## config.mk

```make
export PLATFORM = asap7
export DESIGN_NAME = alu_decode_stage
export DESIGN_NICKNAME = d
export VERILOG_FILES = /design/src/rtl/alu_decode_stage.sv
export SDC_FILE = /design/constraint.sdc
export NUM_CORES = 1
export LEC_CHECK = 0
export CAP_MARGIN = 20
export CORE_MARGIN = 2.5
export CORE_UTILIZATION = 25
export CORNER = TC
export CTS_CLUSTER_SIZE = 16
export DETAILED_ROUTE_END_ITERATION = 12
export DONT_BUFFER_PORTS = 1
export GPL_ROUTABILITY_DRIVEN = 0
export HOLD_SLACK_MARGIN = 3.0
export PLACE_DENSITY = 0.42
export SLEW_MARGIN = 20
export SYNTH_ARGS = -nofsm -noshare
export SYNTH_HDL_FRONTEND = slang
export SYNTH_SLANG_ARGS = --single-unit
```

## constraint.sdc

```tcl
# times in ps, capacitances in fF
create_clock -name clk -period 610 [get_ports clk]
set_clock_uncertainty 20 [all_clocks]
set_input_delay 61 -clock clk [delete_from_list [all_inputs] [get_ports clk]]
set_output_delay 61 -clock clk [all_outputs]
set_load 5 [all_outputs]
```

## src/rtl/alu_decode_stage.sv

```systemverilog
// alu_decode_stage
// ----------------
// Decode/issue stage in front of the 3-bit-opcode ALU. Raw RV32I words plus
// their register-file operands arrive over a valid/ready handshake, the
// ALU-class subset (R-type, I-type arithmetic/logic/shift, BEQ/BNE) is decoded
// into an operation and two operands, and the result leaves through a
// registered two-entry skid buffer toward the execute stage.
//
// Ports:
//   clk, rst            clock (rising edge) and async active-high reset
//   in_valid/in_ready   input handshake; in_ready is registered (!skid full)
//   instr               RV32I instruction word
//   rs1_data/rs2_data   register-file values for instr[19:15] / instr[24:20]
//   out_valid/out_ready output handshake toward execute
//   alu_op, alu_a/b     ALU operation and operands
//   rd, reg_write       destination register and write-back enable
//   is_branch, br_ne    BEQ/BNE marker and polarity (1 = BNE)
//   illegal             instruction outside the supported subset
//   illegal_count       saturating count of accepted illegal instructions

module alu_decode_stage #(
   parameter int CNT_W = 8
) (
   input  logic             clk,
   input  logic             rst,
   input  logic             in_valid,
   output logic             in_ready,
   input  logic [31:0]      instr,
   input  logic [31:0]      rs1_data,
   input  logic [31:0]      rs2_data,
   output logic             out_valid,
   input  logic             out_ready,
   output logic [2:0]       alu_op,
   output logic [31:0]      alu_a,
   output logic [31:0]      alu_b,
   output logic [4:0]       rd,
   output logic             reg_write,
   output logic             is_branch,
   output logic             br_ne,
   output logic             illegal,
   output logic [CNT_W-1:0] illegal_count
);

   typedef enum logic [2:0] {
      ALU_ADD = 3'b000,
      ALU_SLL = 3'b001,
      ALU_SUB = 3'b010,
      ALU_SRL = 3'b011,
      ALU_XOR = 3'b100,
      ALU_AND = 3'b110,
      ALU_OR  = 3'b111
   } aluOpT;

   typedef struct packed {
      logic [2:0]  op;
      logic [31:0] a;
      logic [31:0] b;
      logic [4:0]  rd;
      logic        regWrite;
      logic        isBranch;
      logic        brNe;
      logic        illegal;
   } bundleT;

   localparam logic [6:0] OPC_R   = 7'b0110011;
   localparam logic [6:0] OPC_I   = 7'b0010011;
   localparam logic [6:0] OPC_BR  = 7'b1100011;
   localparam logic [6:0] F7_ZERO = 7'b0000000;
   localparam logic [6:0] F7_ALT  = 7'b0100000;
   localparam logic [CNT_W-1:0] CNT_MAX = '1;

   logic [6:0]  opcode;
   logic [2:0]  funct3;
   logic [6:0]  funct7;
   logic [31:0] immI;
   logic [31:0] shamt;
   logic        legal;
   bundleT      decBundle;
   bundleT      mainBundle;
   bundleT      skidBundle;
   logic        mainValid;
   logic        skidValid;
   logic        inXfer;
   logic        unusedRs1Field;

   assign opcode = instr[6:0];
   assign funct3 = instr[14:12];
   assign funct7 = instr[31:25];
   assign immI   = {{20{instr[31]}}, instr[31:20]};
   assign shamt  = {27'b0, instr[24:20]};

   // The rs1 index field is already resolved by the register file upstream.
   assign unusedRs1Field = ^instr[19:15];

   assign inXfer = in_valid & in_ready;

   // Combinational decode of the incoming word. Each opcode group fills in
   // operands and marks itself legal; any unsupported encoding falls back to
   // a harmless ADD 0,0 with no write-back so it can still flow downstream.
   always_comb begin
      decBundle = '0;
      legal     = 1'b0;
      case (opcode)
         OPC_R: begin
            decBundle.a  = rs1_data;
            decBundle.b  = rs2_data;
            decBundle.rd = instr[11:7];
            legal        = (funct7 == F7_ZERO);
            case (funct3)
               3'b000: begin
                  decBundle.op = (funct7 == F7_ALT) ? ALU_SUB : ALU_ADD;
                  legal        = (funct7 == F7_ZERO) || (funct7 == F7_ALT);
               end
               3'b001:  decBundle.op = ALU_SLL;
               3'b100:  decBundle.op = ALU_XOR;
               3'b101:  decBundle.op = ALU_SRL;
               3'b110:  decBundle.op = ALU_OR;
               3'b111:  decBundle.op = ALU_AND;
               default: legal = 1'b0;
            endcase
         end
         OPC_I: begin
            decBundle.a  = rs1_data;
            decBundle.b  = immI;
            decBundle.rd = instr[11:7];
            legal        = 1'b1;
            case (funct3)
               3'b000:  decBundle.op = ALU_ADD;
               3'b100:  decBundle.op = ALU_XOR;
               3'b110:  decBundle.op = ALU_OR;
               3'b111:  decBundle.op = ALU_AND;
               3'b001: begin
                  decBundle.op = ALU_SLL;
                  decBundle.b  = shamt;
                  legal        = (funct7 == F7_ZERO);
               end
               3'b101: begin
                  decBundle.op = ALU_SRL;
                  decBundle.b  = shamt;
                  legal        = (funct7 == F7_ZERO);
               end
               default: legal = 1'b0;
            endcase
         end
         OPC_BR: begin
            decBundle.op       = ALU_SUB;
            decBundle.a        = rs1_data;
            decBundle.b        = rs2_data;
            decBundle.isBranch = 1'b1;
            decBundle.brNe     = (funct3 == 3'b001);
            legal              = (funct3 == 3'b000) || (funct3 == 3'b001);
         end
         default: legal = 1'b0;
      endcase

      if (!legal) begin
         decBundle = '0;
      end
      decBundle.illegal  = !legal;
      decBundle.regWrite = legal && !decBundle.isBranch && (decBundle.rd != 5'd0);
   end

   // Two-entry skid buffer. Main feeds the outputs; skid catches the bundle
   // accepted in the same cycle that main is stalled. Because in_ready is just
   // !skidValid, a full skid always has priority when main frees up, which
   // keeps the stream in order without any combinational path from out_ready.
   always_ff @(posedge clk or posedge rst) begin
      if (rst) begin
         mainBundle <= '0;
         skidBundle <= '0;
         mainValid  <= 1'b0;
         skidValid  <= 1'b0;
      end else if (!mainValid || out_ready) begin
         if (skidValid) begin
            mainBundle <= skidBundle;
            mainValid  <= 1'b1;
            skidValid  <= 1'b0;
         end else if (inXfer) begin
            mainBundle <= decBundle;
            mainValid  <= 1'b1;
         end else begin
            mainValid  <= 1'b0;
         end
      end else if (inXfer) begin
         skidBundle <= decBundle;
         skidValid  <= 1'b1;
      end
   end

   // Count accepted illegal words, sticking at the top value instead of
   // wrapping so software can tell "many" from "few".
   always_ff @(posedge clk or posedge rst) begin
      if (rst) begin
         illegal_count <= '0;
      end else if (inXfer && decBundle.illegal && (illegal_count != CNT_MAX)) begin
         illegal_count <= illegal_count + 1'b1;
      end
   end

   assign in_ready  = !skidValid;
   assign out_valid = mainValid;
   assign alu_op    = mainBundle.op;
   assign alu_a     = mainBundle.a;
   assign alu_b     = mainBundle.b;
   assign rd        = mainBundle.rd;
   assign reg_write = mainBundle.regWrite;
   assign is_branch = mainBundle.isBranch;
   assign br_ne     = mainBundle.brNe;
   assign illegal   = mainBundle.illegal;

endmodule

```

## asap7_excerpts/config.mk

```make
# Excerpt of asap7/config.mk
# The design's config.mk overrides what is set with ?=.
export DONT_USE_CELLS          = *x1p*_ASAP7* *xp*_ASAP7*
export DONT_USE_CELLS          += SDF* ICG*
export MIN_ROUTING_LAYER       ?= M2
export MIN_CLK_ROUTING_LAYER   ?= M4
export MAX_ROUTING_LAYER       ?= M7
```

## asap7_excerpts/tech.lef

```lef
# Excerpt of asap7/lef/asap7_tech_1x_201209.lef
LAYER M1
  TYPE ROUTING ;
  DIRECTION VERTICAL ;
  PITCH 0.036 ;
  WIDTH 0.018 ;
END M1
LAYER M2
  TYPE ROUTING ;
  DIRECTION HORIZONTAL ;
  WIDTH 0.018 ;
  PITCH 0.045 0.036 ;
END M2
LAYER M3
  TYPE ROUTING ;
  DIRECTION VERTICAL ;
  PITCH 0.036 ;
  WIDTH 0.018 ;
END M3
LAYER M4
  TYPE ROUTING ;
  DIRECTION HORIZONTAL ;
  PITCH 0.048 ;
  WIDTH 0.024 ;
END M4
LAYER M5
  TYPE ROUTING ;
  DIRECTION VERTICAL ;
  PITCH 0.048 ;
  WIDTH 0.024 ;
END M5
LAYER M6
  TYPE ROUTING ;
  DIRECTION HORIZONTAL ;
  PITCH 0.064 ;
  WIDTH 0.032 ;
END M6
LAYER M7
  TYPE ROUTING ;
  DIRECTION VERTICAL ;
  PITCH 0.064 ;
  WIDTH 0.032 ;
  TYPE ROUTING ;
  DIRECTION VERTICAL ;
END M7
# Excerpt of asap7/lef/asap7sc7p5t_28_R_1x_220121a.lef
SITE asap7sc7p5t
  CLASS CORE ;
  SIZE 0.054 BY 0.270 ;
END asap7sc7p5t
```

## asap7_excerpts/setRC.tcl

```tcl
# Excerpt of asap7/setRC.tcl
# Resistance in kohm and capacitance in fF, per um of wire. Final timing uses extracted values instead.
set_layer_rc -layer M2 -resistance 4.62311E-02 -capacitance 1.84542E-01
set_layer_rc -layer M3 -resistance 3.63251E-02 -capacitance 1.53955E-01
set_layer_rc -layer M4 -resistance 2.03083E-02 -capacitance 1.89434E-01
set_layer_rc -layer M5 -resistance 1.93005E-02 -capacitance 1.71593E-01
set_layer_rc -layer M6 -resistance 1.18619E-02 -capacitance 1.76146E-01
set_layer_rc -layer M7 -resistance 1.25311E-02 -capacitance 1.47030E-01
set_wire_rc -signal -resistance 3.23151E-02 -capacitance 1.73323E-01
set_wire_rc -clock -resistance 5.13971E-02 -capacitance 1.44549E-01
```

## asap7_excerpts/cells.lib

```liberty
/* Excerpt of the cell library that the flow read, with its values unchanged. Cells: for some kinds
   of gate, the type with the most instances after synthesis of run 1. Some cells of the worst setup
   path after synthesis of run 1 are included. Some of that path's arcs have their delay table, with
   only the index points near the path's slews and loads. Of an arc's conditions, only those that
   set its delay on the path are kept. Further tables are examples, with their first few index
   points only. Units and nominal conditions, the same in each file, are given once. Other cells,
   attributes and tables are omitted. */
/* asap7/lib/NLDM/asap7sc7p5t_AO_RVT_TT_nldm_211120.lib.gz */
library (asap7sc7p5t_AO_RVT_TT_nldm_211120) {
  delay_model : table_lookup;
  capacitive_load_unit (1,ff);
  leakage_power_unit : "1pW";
  time_unit : "1ps";
  voltage_unit : "1V";
  input_threshold_pct_fall : 50;
  input_threshold_pct_rise : 50;
  nom_temperature : 25;
  nom_voltage : 0.7;
  output_threshold_pct_fall : 50;
  output_threshold_pct_rise : 50;
  slew_lower_threshold_pct_fall : 10;
  slew_lower_threshold_pct_rise : 10;
  slew_upper_threshold_pct_fall : 90;
  slew_upper_threshold_pct_rise : 90;
  operating_conditions (PVT_0P7V_25C) {
    process : 1;
    temperature : 25;
    voltage : 0.7;
  }
  lu_table_template (delay_template_7x7_x1) {
    variable_1 : input_net_transition;
    variable_2 : total_output_net_capacitance;
  }
  cell (AO21x1_ASAP7_75t_R) {
    area : 0.08748;
    leakage_power () {
      value : 121.333;
    }
    pin (Y) {
      direction : output;
      function : "(A1 * A2) + (B)";
    }
    pin (A1) {
      direction : input;
      capacitance : 0.556025;
      rise_capacitance : 0.556025;
      fall_capacitance : 0.547479;
    }
    pin (A2) {
      direction : input;
      capacitance : 0.57002;
      rise_capacitance : 0.57002;
      fall_capacitance : 0.56961;
    }
    pin (B) {
      direction : input;
      capacitance : 0.570737;
      rise_capacitance : 0.56451;
      fall_capacitance : 0.570737;
    }
  }
  cell (AO21x2_ASAP7_75t_R) {
    area : 0.10206;
    pin (Y) {
      direction : output;
      function : "(A1 * A2) + (B)";
      timing () {
        related_pin : "B";
        timing_sense : positive_unate;
        timing_type : combinational;
        when : "(!A1 * A2)";
        cell_rise (delay_template_7x7_x1) {
          index_1 ("10, 20, 40");
          index_2 ("1.44, 2.88");
          values ( \
            "17.4474, 20.7418", \
            "20.6927, 23.9607", \
            "25.7721, 29.0122" \
          );
        }
      }
    }
    pin (A1) {
      direction : input;
      capacitance : 0.556339;
      rise_capacitance : 0.556339;
      fall_capacitance : 0.548766;
    }
    pin (A2) {
      direction : input;
      capacitance : 0.5718;
      rise_capacitance : 0.5718;
      fall_capacitance : 0.571398;
    }
    pin (B) {
      direction : input;
      capacitance : 0.572446;
      rise_capacitance : 0.565206;
      fall_capacitance : 0.572446;
    }
  }
}
/* asap7/lib/NLDM/asap7sc7p5t_INVBUF_RVT_TT_nldm_220122.lib.gz */
library (asap7sc7p5t_INVBUF_RVT_TT_nldm_211120) {
  lu_table_template (delay_template_7x7_x1) {
    variable_1 : input_net_transition;
    variable_2 : total_output_net_capacitance;
  }
  cell (BUFx3_ASAP7_75t_R) {
    area : 0.08748;
    pin (Y) {
      direction : output;
      function : "A";
      timing () {
        related_pin : "A";
        timing_sense : positive_unate;
        timing_type : combinational;
        cell_rise (delay_template_7x7_x1) {
          index_1 ("5, 10, 20");
          index_2 ("1.44, 2.88, 5.76");
          values ( \
            "15.3359, 17.743, 21.9643", \
            "17.108, 19.5031, 23.7218", \
            "20.3993, 22.7706, 26.961" \
          );
        }
      }
    }
    pin (A) {
      direction : input;
      capacitance : 0.62959;
      rise_capacitance : 0.62959;
      fall_capacitance : 0.629566;
    }
  }
  cell (BUFx6f_ASAP7_75t_R) {
    area : 0.1458;
    pin (Y) {
      direction : output;
      function : "A";
      timing () {
        related_pin : "A";
        timing_sense : positive_unate;
        timing_type : combinational;
        cell_rise (delay_template_7x7_x1) {
          index_1 ("20, 40, 80");
          index_2 ("2.88, 5.76, 11.52, 23.04");
          values ( \
            "19.7255, 22.1322, 26.3731, 34.3126", \
            "24.7103, 27.1907, 31.4782, 39.4574", \
            "31.5073, 34.1041, 38.4662, 46.4557" \
          );
        }
      }
    }
    pin (A) {
      direction : input;
      capacitance : 1.20287;
      rise_capacitance : 1.20169;
      fall_capacitance : 1.20287;
    }
  }
  cell (INVx1_ASAP7_75t_R) {
    area : 0.04374;
    leakage_power () {
      value : 51.1588;
    }
    pin (Y) {
      direction : output;
      function : "!A";
    }
    pin (A) {
      direction : input;
      capacitance : 0.619928;
      rise_capacitance : 0.619928;
      fall_capacitance : 0.619647;
    }
  }
}
/* asap7/lib/NLDM/asap7sc7p5t_SEQ_RVT_TT_nldm_220123.lib */
library (asap7sc7p5t_SEQ_RVT_TT_nldm_220123) {
  power_lut_template (passive_power_template_7x1) {
    variable_1 : input_transition_time;
  }
  cell (DFFASRHQNx1_ASAP7_75t_R) {
    area : 0.37908;
    leakage_power () {
      value : 288.555;
    }
    pin (QN) {
      direction : output;
      function : "IQN";
    }
    pin (CLK) {
      direction : input;
      capacitance : 0.462899;
      rise_capacitance : 0.462899;
      fall_capacitance : 0.461096;
      internal_power () {
        when : "(!D * !RESETN * !SETN * !QN)";
        rise_power (passive_power_template_7x1) {
          index_1 ("5, 10, 20");
          values ( \
            "0.267014, 0.264108, 0.259228" \
          );
        }
      }
    }
    pin (D) {
      direction : input;
      capacitance : 0.561679;
      rise_capacitance : 0.561679;
      fall_capacitance : 0.558755;
    }
    pin (RESETN) {
      direction : input;
      capacitance : 0.73979;
      rise_capacitance : 0.73979;
      fall_capacitance : 0.737324;
    }
    pin (SETN) {
      direction : input;
      capacitance : 1.07945;
      rise_capacitance : 1.07724;
      fall_capacitance : 1.07945;
    }
    ff (IQN,IQNN) {
      clear : "!SETN";
      clocked_on : "CLK";
      next_state : "!D";
      preset : "!RESETN";
    }
  }
}
/* asap7/lib/NLDM/asap7sc7p5t_SIMPLE_RVT_TT_nldm_211120.lib.gz */
library (asap7sc7p5t_SIMPLE_RVT_TT_nldm_211120) {
  lu_table_template (delay_template_7x7_x1) {
    variable_1 : input_net_transition;
    variable_2 : total_output_net_capacitance;
  }
  cell (AND3x1_ASAP7_75t_R) {
    area : 0.08748;
    leakage_power () {
      value : 100.76;
    }
    pin (Y) {
      direction : output;
      function : "(A * B * C)";
      timing () {
        related_pin : "B";
        timing_sense : positive_unate;
        timing_type : combinational;
        cell_rise (delay_template_7x7_x1) {
          index_1 ("10, 20, 40, 80");
          index_2 ("0.72, 1.44");
          values ( \
            "24.1001, 27.8392", \
            "26.3619, 30.0796", \
            "30.2558, 34.1009", \
            "36.0929, 39.9638" \
          );
        }
      }
    }
    pin (A) {
      direction : input;
      capacitance : 0.589755;
      rise_capacitance : 0.589102;
      fall_capacitance : 0.589755;
    }
    pin (B) {
      direction : input;
      capacitance : 0.553015;
      rise_capacitance : 0.553015;
      fall_capacitance : 0.541101;
    }
    pin (C) {
      direction : input;
      capacitance : 0.55229;
      rise_capacitance : 0.55229;
      fall_capacitance : 0.539277;
    }
  }
  cell (NAND2x2_ASAP7_75t_R) {
    area : 0.1458;
    pin (Y) {
      direction : output;
      function : "(!A) + (!B)";
      timing () {
        related_pin : "A";
        timing_sense : negative_unate;
        timing_type : combinational;
        cell_rise (delay_template_7x7_x1) {
          index_1 ("40, 80");
          index_2 ("1.44, 2.88, 5.76, 11.52");
          values ( \
            "21.1904, 25.2834, 32.0861, 43.7188", \
            "28.903, 34.6813, 43.8463, 58.3173" \
          );
        }
      }
    }
    pin (A) {
      direction : input;
      capacitance : 1.92205;
      rise_capacitance : 1.92205;
      fall_capacitance : 1.84754;
    }
    pin (B) {
      direction : input;
      capacitance : 2.03952;
      rise_capacitance : 2.03814;
      fall_capacitance : 2.03952;
    }
  }
  cell (OR2x2_ASAP7_75t_R) {
    area : 0.08748;
    pin (Y) {
      direction : output;
      function : "(A) + (B)";
      timing () {
        related_pin : "A";
        timing_sense : positive_unate;
        timing_type : combinational;
        cell_fall (delay_template_7x7_x1) {
          index_1 ("5, 10");
          index_2 ("1.44, 2.88");
          values ( \
            "23.2918, 26.7255", \
            "24.6665, 28.09" \
          );
        }
      }
    }
    pin (A) {
      direction : input;
      capacitance : 0.506717;
      rise_capacitance : 0.495458;
      fall_capacitance : 0.506717;
    }
    pin (B) {
      direction : input;
      capacitance : 0.520764;
      rise_capacitance : 0.520764;
      fall_capacitance : 0.519559;
    }
  }
  cell (OR3x1_ASAP7_75t_R) {
    area : 0.08748;
    pin (Y) {
      direction : output;
      function : "(A) + (B) + (C)";
      timing () {
        related_pin : "C";
        timing_sense : positive_unate;
        timing_type : combinational;
        cell_fall (delay_template_7x7_x1) {
          index_1 ("5, 10, 20");
          index_2 ("2.88, 5.76");
          values ( \
            "37.4773, 47.77", \
            "38.621, 48.8835", \
            "40.6799, 50.9759" \
          );
        }
      }
    }
    pin (A) {
      direction : input;
      capacitance : 0.591509;
      rise_capacitance : 0.591509;
      fall_capacitance : 0.589412;
    }
    pin (B) {
      direction : input;
      capacitance : 0.553062;
      rise_capacitance : 0.541743;
      fall_capacitance : 0.553062;
    }
    pin (C) {
      direction : input;
      capacitance : 0.553348;
      rise_capacitance : 0.540973;
      fall_capacitance : 0.553348;
    }
  }
}
```

==> The excerpt's cells in the synthesized netlist of run 1 <==
{ "synth_cells_by_type": {"columns": ["cell", "n", "area_um2"], "rows": [
  ["INVx1", 169, 7.392],
  ["DFFASRHQNx1", 162, 61.411],
  ["AO21x1", 136, 11.897],
  ["AND3x1", 116, 10.148],
  ["AO21x2", 20, 2.041],
  ["OR3x1", 18, 1.575],
  ["BUFx6f", 6, 0.875],
  ["BUFx3", 5, 0.437],
  ["OR2x2", 2, 0.175],
  ["NAND2x2", 1, 0.146],
  ["other types (23)", 256, 28.344],
  ["total", 891, 124.440]
]} }

==> Slew, load and delay along the worst setup path after synthesis of run 1 <==
OpenSTA, ideal clock, no wires.
{ "synth_path_start": {"path_type": "input port to flip-flop", "port_arrival_ps": 61.0} }
{ "synth_path_arcs": {"columns": ["cell", "arc", "edge_in_out", "in_slew_ps", "output_load_fF", "arc_delay_ps"], "rows": [
  ["OR2x2", "A to Y", "fall to fall", 0.0, 2.13, 23.6],
  ["OR3x1", "C to Y", "fall to fall", 13.5, 5.15, 47.5],
  ["OR5x1", "E to Y", "fall to fall", 40.6, 4.23, 69.1],
  ["NAND2x2", "A to Y", "fall to rise", 40.2, 3.43, 26.7],
  ["BUFx6f", "A to Y", "rise to rise", 28.6, 8.93, 26.7],
  ["BUFx3", "A to Y", "rise to rise", 17.8, 5.53, 25.9],
  ["AND3x1", "B to Y", "rise to rise", 20.4, 0.57, 25.6],
  ["AO21x2", "B to Y", "rise to rise", 11.8, 0.56, 16.0]
]} }
{ "synth_capture": {"arrival_time_ps": 322.0, "required_ps": 571.2, "slack_ps": 249.2} }

==> impl_metrics.tcl, run 1 <==
set metrics [dict create \
    status "complete, no violations" \
    htreeDepth 4 \
    cts.clk_slew.worst_paths_ps 13 \
    max_freq_ghz 2.40 \
    drcViolationCount 0 \
    cp_max_fo 44 \
    slew_headroom_pct 29.4 \
    crit_required_ps 646 \
    root_buffer "BUFx8" \
    worst_slew_pin_slew_ps 226 \
    totalWireLength_mm 3.79 \
    cap_violations 0 \
    start_kind "input port" \
    die_y_um 27.3 \
    leakagePower_nw 108 \
    drive_above_1_share_pct 30.4 \
    ys_ff_latch 162 \
    ys_seq_area_share_pct 49.3 \
    cts_buffer_depth 2 \
    drt_iter0_markers 191 \
    period_needed_ps 416 \
    grt_usage_pct 6.18 \
    final_antenna_net_count 0 \
    hpwl_mm 2.40 \
    overflow 0 \
    cts_buffers 17 \
    worstSetupPathType "in -> reg" \
    final_common_cell "BUFx2" \
    drv_slew 0 \
    ys_types 33 \
    final_cell_mix "170 x BUFx2, 167 x INVx1, 162 x DFFASRHQNx1, 162 x TIEHIx1, 135 x AO21x1" \
    grt_max_degree 70 \
    cts_sinks 162 \
    die_x_um 27.3 \
    synth_area_um2 124 \
    critPathArrivalTime_ps 452 \
    setup_tns_ps 0 \
    dieArea_um2 746 \
    wl_per_cell_um 2.78 \
    first_global_vias 8943 \
    yosys_warnings 1 \
    fin_crit_sh_pct 68.2 \
    area_growth_pct 22.9 \
    num_vias 9538 \
    grt_pass1_wl_mm 5.53 \
    min_path_type "in -> reg" \
    port_buffers 0 \
    stdcell_count 1365 \
    hold_viol_final 0 \
    worst_setup_path_end_kind "flip-flop" \
    clock_latency_ps 84 \
    synth_ff_type "DFFASRHQNx1" \
    peakVddDrop_v 0.00226 \
    placed_cells 1162 \
    finalSetupViolCount 0 \
    rows 81 \
    vias_per_cell 6.99 \
    io_pins 186 \
    cts_tree "done" \
    avgSynthCellArea_um2 0.140 \
    async_flop_share_pct 100 \
    initial_core_util_pct 25.6 \
    layout.nets 1290 \
    power-per-cell-area_nw_per_um2 5750 \
    drt_first_pass_iters 4 \
    core-area_um2 487 \
    rsz0062_at_grt "no" \
    antenna_cells 0 \
    syn_inst 891 \
]
## metrics by stage
| step | hold WS (ps) | utilization [%] | total power, mW | area (um2) | setup slack [ps] |
|---|---|---|---|---|---|
| 6_report | 10.8 | 31.4 | 0.879 | 153 | 194 |
| 5_1_grt | 5.43 | 31.4 | 0.916 | 153 | 192 |
| 4_1_cts | 3.83 | 31.4 | 0.893 | 153 | 207 |
| 3_5_place_dp | 37.1 | 27.3 | 0.502 | 133 | 140 |
| 3_3_place_gp | 35.2 | 27.3 | 0.502 | 133 | 139 |
| 2_1_floorplan | 33.6 | - | 0.477 | 131 | 88.4 |
## final cells by class
type	instances	area [um2]
Clock buffer	21	6.01
Tie cell	162	7.09
Tap cell	162	4.72
Sequential cell	162	61.4
Inverter	170	7.51
Timing Repair Buffer	187	14.4
Clock inverter	11	1.75
Multi-Input combinational cell	490	50.1
Fill cell	2342	334
## kinds of logic after synthesis
kind of cell           Yosys count  share of synthesized area, %
AND/OR/NAND/NOR                201                          14.5
buffers and inverters          238                          10.4
XOR/XNOR                         6                         0.773
flip-flops                     162                          49.3
AO/OA/AOI/OAI                  283                          25.0
other                            1                        0.0351
## cell usage after synthesis, types with 2 or more instances
cell	instances	area, um2
BUFx3	5	0.437
OR4x1	5	0.510
BUFx6f	6	0.875
XNOR2x2	6	0.962
OR3x1	18	1.57
AOI221x1	5	1.02
AND3x1	116	10.1
NOR2x1	10	0.875
DFFASRHQNx1	162	61.4
AND2x2	30	2.62
BUFx2	57	4.16
AO21x2	20	2.04
OR5x1	6	0.700
AO21x1	136	11.9
NAND2x1	11	0.962
INVx1	169	7.39
OA211x2	10	1.17
OR2x2	2	0.175
OA33x2	7	1.02
AOI21x1	19	2.22
OA22x2	53	7.73
OAI21x1	11	1.28
AO32x1	5	0.583
OA21x2	12	1.22
AO221x1	2	0.292
## state kept, by name, indices dropped and copies added (netlist names)
register / cells
alu_a: 32
alu_b: 32
alu_op: 3
br_ne: 1
illegal: 1
illegal_count: 8
is_branch: 1
out_valid: 1
rd: 5
reg_write: 1
skidBundle: 76
skidValid: 1
## power by group
part	switching, mW	leakage [nW]	internal, mW
Sequential	0.0201	26.0	0.273
Clock	0.153	10.8	0.218
Combinational	0.145	71.5	0.0705
## per-layer routing
metal | track usage [%] | up-vias | wire [um]
M1 | - | 3439 | -
M2 | 13.3 | 5472 | 1510
M3 | 11.3 | 511 | 1670
M4 | 3.74 | 116 | 438
M5 | 2.14 | 0 | 176
M6 | 0 | 0 | 0
M7 | 0 | - | 0
## what timing repair did
item	4_1_cts	5_1_grt
hold buffers	171	0
endpoints found under the setup margin	0	0
hold endpoints to repair	213	0
setup buffers	0	0
## worst paths after layout
kind / start / end / slack, ps / cells after the start
setup / recovery: instr[2] / skidBundle[45] / 194 / 8
hold / removal: instr[13] / skidBundle[2] / 11 / 3
setup reg to reg: skidValid / alu_b[25] / 211 / 4
hold reg to reg: skidBundle[1] / skidBundle[1] / 36 / 1
max in group asynchronous: rst / skidBundle[9] / 482 / 5
min in group asynchronous: rst / alu_b[18] / 25 / 5
## critical path, cell delays in order
cell and delay, ps:
OR2x2 26, OR5x1 76, OA33x2 85, NAND2x2 64, BUFx6f 47, AND3x1 36, BUFx2 19, AO21x2 15
No activity file was read; power rests on OpenSTA's default activity.
==> inputs of run 2 (changes only) <==
- clock period: 610 -> 390 ps (I/O delays scaled with it)
==> impl_metrics.tcl, run 2 (synthesized netlist as in run 1, its figures left out) <==
set metrics [dict create \
    status "complete, no violations" \
    cts_tree "done" \
    cts.clk_slew.worst_paths_ps 14 \
    drt_iter0_markers 147 \
    max_freq_ghz 2.78 \
    wl_per_cell_um 2.56 \
    cts_sinks 162 \
    power-per-cell-area_nw_per_um2 8450 \
    drive_above_1_share_pct 37.9 \
    root_buffer "BUFx8" \
    die_x_um 27.3 \
    port_buffers 0 \
    largest_reg_flops 76 \
    start_kind "flip-flop" \
    layout.nets 1435 \
    finalSetupViolCount 0 \
    rows 81 \
    cpPeakStageDelay_ps 78 \
    fin_crit_sh_pct 92.3 \
    grt_pass1_wl_mm 5.56 \
    slew_headroom_pct 52.2 \
    worstSetupPathType "reg -> reg" \
    initial_core_util_pct 25.6 \
    crit_family "simple AND/OR/NAND/NOR gates" \
    num_vias 10200 \
    die_y_um 27.3 \
    crit_required_ps 445 \
    antenna_cells 0 \
    first_global_vias 9228 \
    htreeDepth 4 \
    setup_tns_ps 0 \
    drv_slew 0 \
    critPathArrivalTime_ps 415 \
    hpwl_mm 2.51 \
    grt_usage_pct 6.18 \
    worst_setup_path_end_kind "flip-flop" \
    period_needed_ps 360 \
    vias_per_cell 6.77 \
    cts_buffer_depth 2 \
    setup_slack_ps 30.0 \
    cap_violations 0 \
    dieArea_um2 746 \
    cp_max_fo 8 \
    post-place-ws_ps 34.1 \
    holdBufCountCts 243 \
    area_growth_pct 31.2 \
    path_cells "OR5x1 > OR3x1 > OA211x2 > NAND3x1 > OR5x1 > XNOR2x2" \
    final_common_cell "BUFx2" \
    hold_viol_final 0 \
    io_pins 186 \
    place_area_um2 134 \
    cp_common_cell "OR5x1" \
    final_antenna_net_count 0 \
    totalWireLength_mm 3.87 \
    route.m4.wl_um 388 \
    largest_register "skidBundle" \
    clock_latency_ps 84 \
    rsz0062_at_grt "no" \
    overflow 0 \
    design_area_um2 163 \
    min_path_type "in -> async" \
    postCtsSetupBuffers 0 \
    drt-m2-wl_mm 1.50 \
    peakVddDrop_v 0.00324 \
    path_buf_inv 0 \
    core-area_um2 487 \
    final_cell_mix "301 x BUFx2, 167 x INVx1, 162 x DFFASRHQNx1, 162 x TIEHIx1, 135 x AO21x1" \
    drt_first_pass_iters 4 \
    worst_slew_pin_slew_ps 153 \
    grt_max_degree 56 \
    wl_m3_mm 1.81 \
    cts_buffers 17 \
    drcViolationCount 0 \
    slowest_stage "DFFASRHQNx1" \
    leakagePower_nw 124 \
]
[run 2: changes by cell type in the layout (fill, tap and decap cells not counted), sizes merged]
cell / before / now
BUF: 208 / 354
CKINVDC: 3 / 1
INV: 178 / 179
[run 2: worst min-delay path, stage by stage]
cell and delay [ps]:
BUFx2 15, BUFx2 17, BUFx2 20, INVx4 13
BUFx3 35
[run 2: worst paths after layout]
path                                  start               end  slack, ps  depth (start not counted)
max                        illegal_count[0]  illegal_count[4]         30                          6
min                                     rst    skidBundle[19]          6                          5
max reg2reg                illegal_count[0]  illegal_count[4]         30                          6
min reg2reg                   skidBundle[1]     skidBundle[1]         35                          1
max in group asynchronous               rst    skidBundle[46]        274                          5
min in group clk                  instr[12]     skidBundle[1]          8                          6
[run 2: cell type report]
cell class | instances | area, um2
fillers | 2407 | 323
flip-flops and latches | 162 | 61.4
multi-input cells | 490 | 50.1
repair buffers | 332 | 25.4
inverters | 170 | 7.51
tie cells | 162 | 7.09
clock buffers | 22 | 6.01
well taps | 162 | 4.72
clock inverters | 10 | 1.12
[run 2: where the power goes]
part	leakage, nW	switching, mW	internal, mW
Clock	10.4	0.229	0.335
Combinational	88.0	0.236	0.124
Sequential	26.0	0.0286	0.427
Total	124	0.494	0.886
[run 2: metal layers]
metal,share of wire [%],up-vias,track usage (%)
M1,-,3729,-
M2,39,5858,12.9
M3,47,518,11.8
M4,10,116,3.49
M5,4.6,0,2.21
M6,0,0,0
M7,0,-,0
[run 2: metrics by stage]
stage	std cells	hold WS, ps	total power [mW]	util, %
finish	1510	5.80	1.38	33.6
global route	1510	3.43	1.44	33.6
CTS	1453	-30.5	1.39	32.7
floorplan	1052	29.5	0.745	-
detailed placement	1178	32.0	0.792	27.6
global placement	1178	31.9	0.792	27.6
==> inputs of run 3 (changes only) <==
- CORE_MARGIN: 2.5 -> unset
- CTS_BUF_LIST: unset -> BUFx4_ASAP7_75t_R
==> impl_metrics.tcl, run 3 (synthesized netlist as in run 1, its figures left out) <==
set metrics [dict create \
    start_kind "flip-flop" \
    drt_iter0_markers 195 \
    regToRegSetupSlack_ps 28 \
    setup_tns_ps 0 \
    crit_required_ps 436 \
    p_sw_share_pct 41.7 \
    dieArea_um2 591 \
    slew_headroom_pct 31.1 \
    final_common_cell "BUFx2" \
    cts.clk_slew.worst_paths_ps 30 \
    leakagePower_nw 127 \
    period_needed_ps 362 \
    vias_per_cell 6.56 \
    largest_register "skidBundle" \
    fillers 2486 \
    worst_slew_pin_slew_ps 221 \
    power-per-cell-area_nw_per_um2 6730 \
    drv_slew 0 \
    die_x_um 24.3 \
    peakVddDrop_v 0.00201 \
    status "complete, no violations" \
    cap_violations 0 \
    grt_usage_pct 7.40 \
    multi_input_area_um2 50.1 \
    cts_buffer_depth 2 \
    internal-power_mw 0.652 \
    largest_reg_flops 76 \
    drcViolationCount 0 \
    root_buffer "BUFx4" \
    p_seq_share_pct 40.5 \
    drt-m2-wl_mm 1.47 \
    post-place-ws_ps 32.3 \
    power_frac_comb_pct 32.3 \
    placed_cells 1178 \
    switching_power_mw 0.466 \
    hpwl_mm 2.13 \
    io_pins 186 \
    wl_per_cell_um 2.27 \
    overflow 0 \
    hold_viol_final 0 \
    clock_latency_ps 85 \
    grt_max_degree 67 \
    design_area_um2 166 \
    critPathArrivalTime_ps 408 \
    grt_pass1_wl_mm 5.30 \
    route.m4.wl_um 353 \
    min_path_type "in -> reg" \
    wl_m3_mm 1.73 \
    num_vias 10500 \
    drt_first_pass_iters 4 \
    final_core_util_pct 33.7 \
    totalWireLength_mm 3.64 \
    setup_slack_ps 28.4 \
    first_global_vias 9133 \
    postCtsSetupBuffers 0 \
    htreeDepth 4 \
    area_growth_pct 33.6 \
    cts_buffers 17 \
    rsz0062_at_grt "no" \
    layout.nets 1523 \
    finalSetupViolCount 0 \
    cts_tree "done" \
    fin_crit_sh_pct 92.7 \
    initial_core_util_pct 25.3 \
    worst_setup_path_end_kind "flip-flop" \
    cp_max_fo 8 \
    pwr-share-clk_pct 27.2 \
    final_antenna_net_count 0 \
    cts_sinks 162 \
    port_buffers 0 \
    regArea_um2 61.4 \
    die_y_um 24.3 \
    rows 82 \
    core-area_um2 493 \
    place_area_um2 134 \
    max_freq_ghz 2.77 \
    antenna_cells 0 \
    drive_above_1_share_pct 41.7 \
    final_cell_mix "390 x BUFx2, 167 x INVx1, 162 x DFFASRHQNx1, 162 x TIEHIx1, 135 x AO21x1" \
    stdcell_count 1600 \
    worstSetupPathType "reg -> reg" \
]
run 3: worst paths after layout:
check	to	startpoint	cells after the start
max reg2reg	illegal_count[2]	illegal_count[1]	6
max in group asynchronous	alu_a[0]	rst	6
min	alu_b[13]	rs2_data[13]	5
min reg2reg	is_branch	is_branch	1
min in group asynchronous	skidBundle[53]	rst	6
max	illegal_count[2]	illegal_count[1]	6
run 3: final cells by class:
cell class	instances	share of cell area (%)
Clock buffer	18	1.11
Clock inverter	14	1.04
Inverter	170	4.52
Multi-Input combinational cell	490	30.1
Sequential cell	162	37.0
Tap cell	164	2.88
Tie cell	162	4.26
Timing Repair Buffer	420	19.1
run 3: power by group through the flow:
stage / clock (mW) / sequential, mW / combinational (mW)
floorplan: 0 / 0.461 / 0.284
global placement: 0 / 0.464 / 0.318
detailed placement: 0 / 0.464 / 0.319
CTS: 0.316 / 0.453 / 0.349
global route: 0.334 / 0.456 / 0.380
finish: 0.304 / 0.453 / 0.361
run 3: critical path: stages, from the launching register on:
cell and delay, ps:
DFFASRHQNx1 84, OR5x1 61, OR3x1 38, OA211x2 35, NAND3x1 44, OR3x1 33, XNOR2x2 25
run 3: per-stage QoR:
step / power, mW / hold WS (ps)
2_1_floorplan: 0.745 / 29.5
3_3_place_gp: 0.782 / 26.4
3_5_place_dp: 0.783 / 28.4
4_1_cts: 1.12 / -44.2
5_1_grt: 1.17 / 2.71
6_report: 1.12 / 12.3
run 3: timing repair:
item / 4_1_cts / 5_1_grt
hold buffers: 243 / 147
gates resized for setup: 0 / 0
endpoints found under the hold margin: 273 / 83
run 3: per-layer routing:
metal	vias up	track usage [%]	share of wire (%)
M6	0	0	0
M7	-	0	0
M5	0	1.80	2.3
M1	3905	-	-
M2	5917	16.4	40
M3	583	14.2	48
M4	92	3.96	9.7
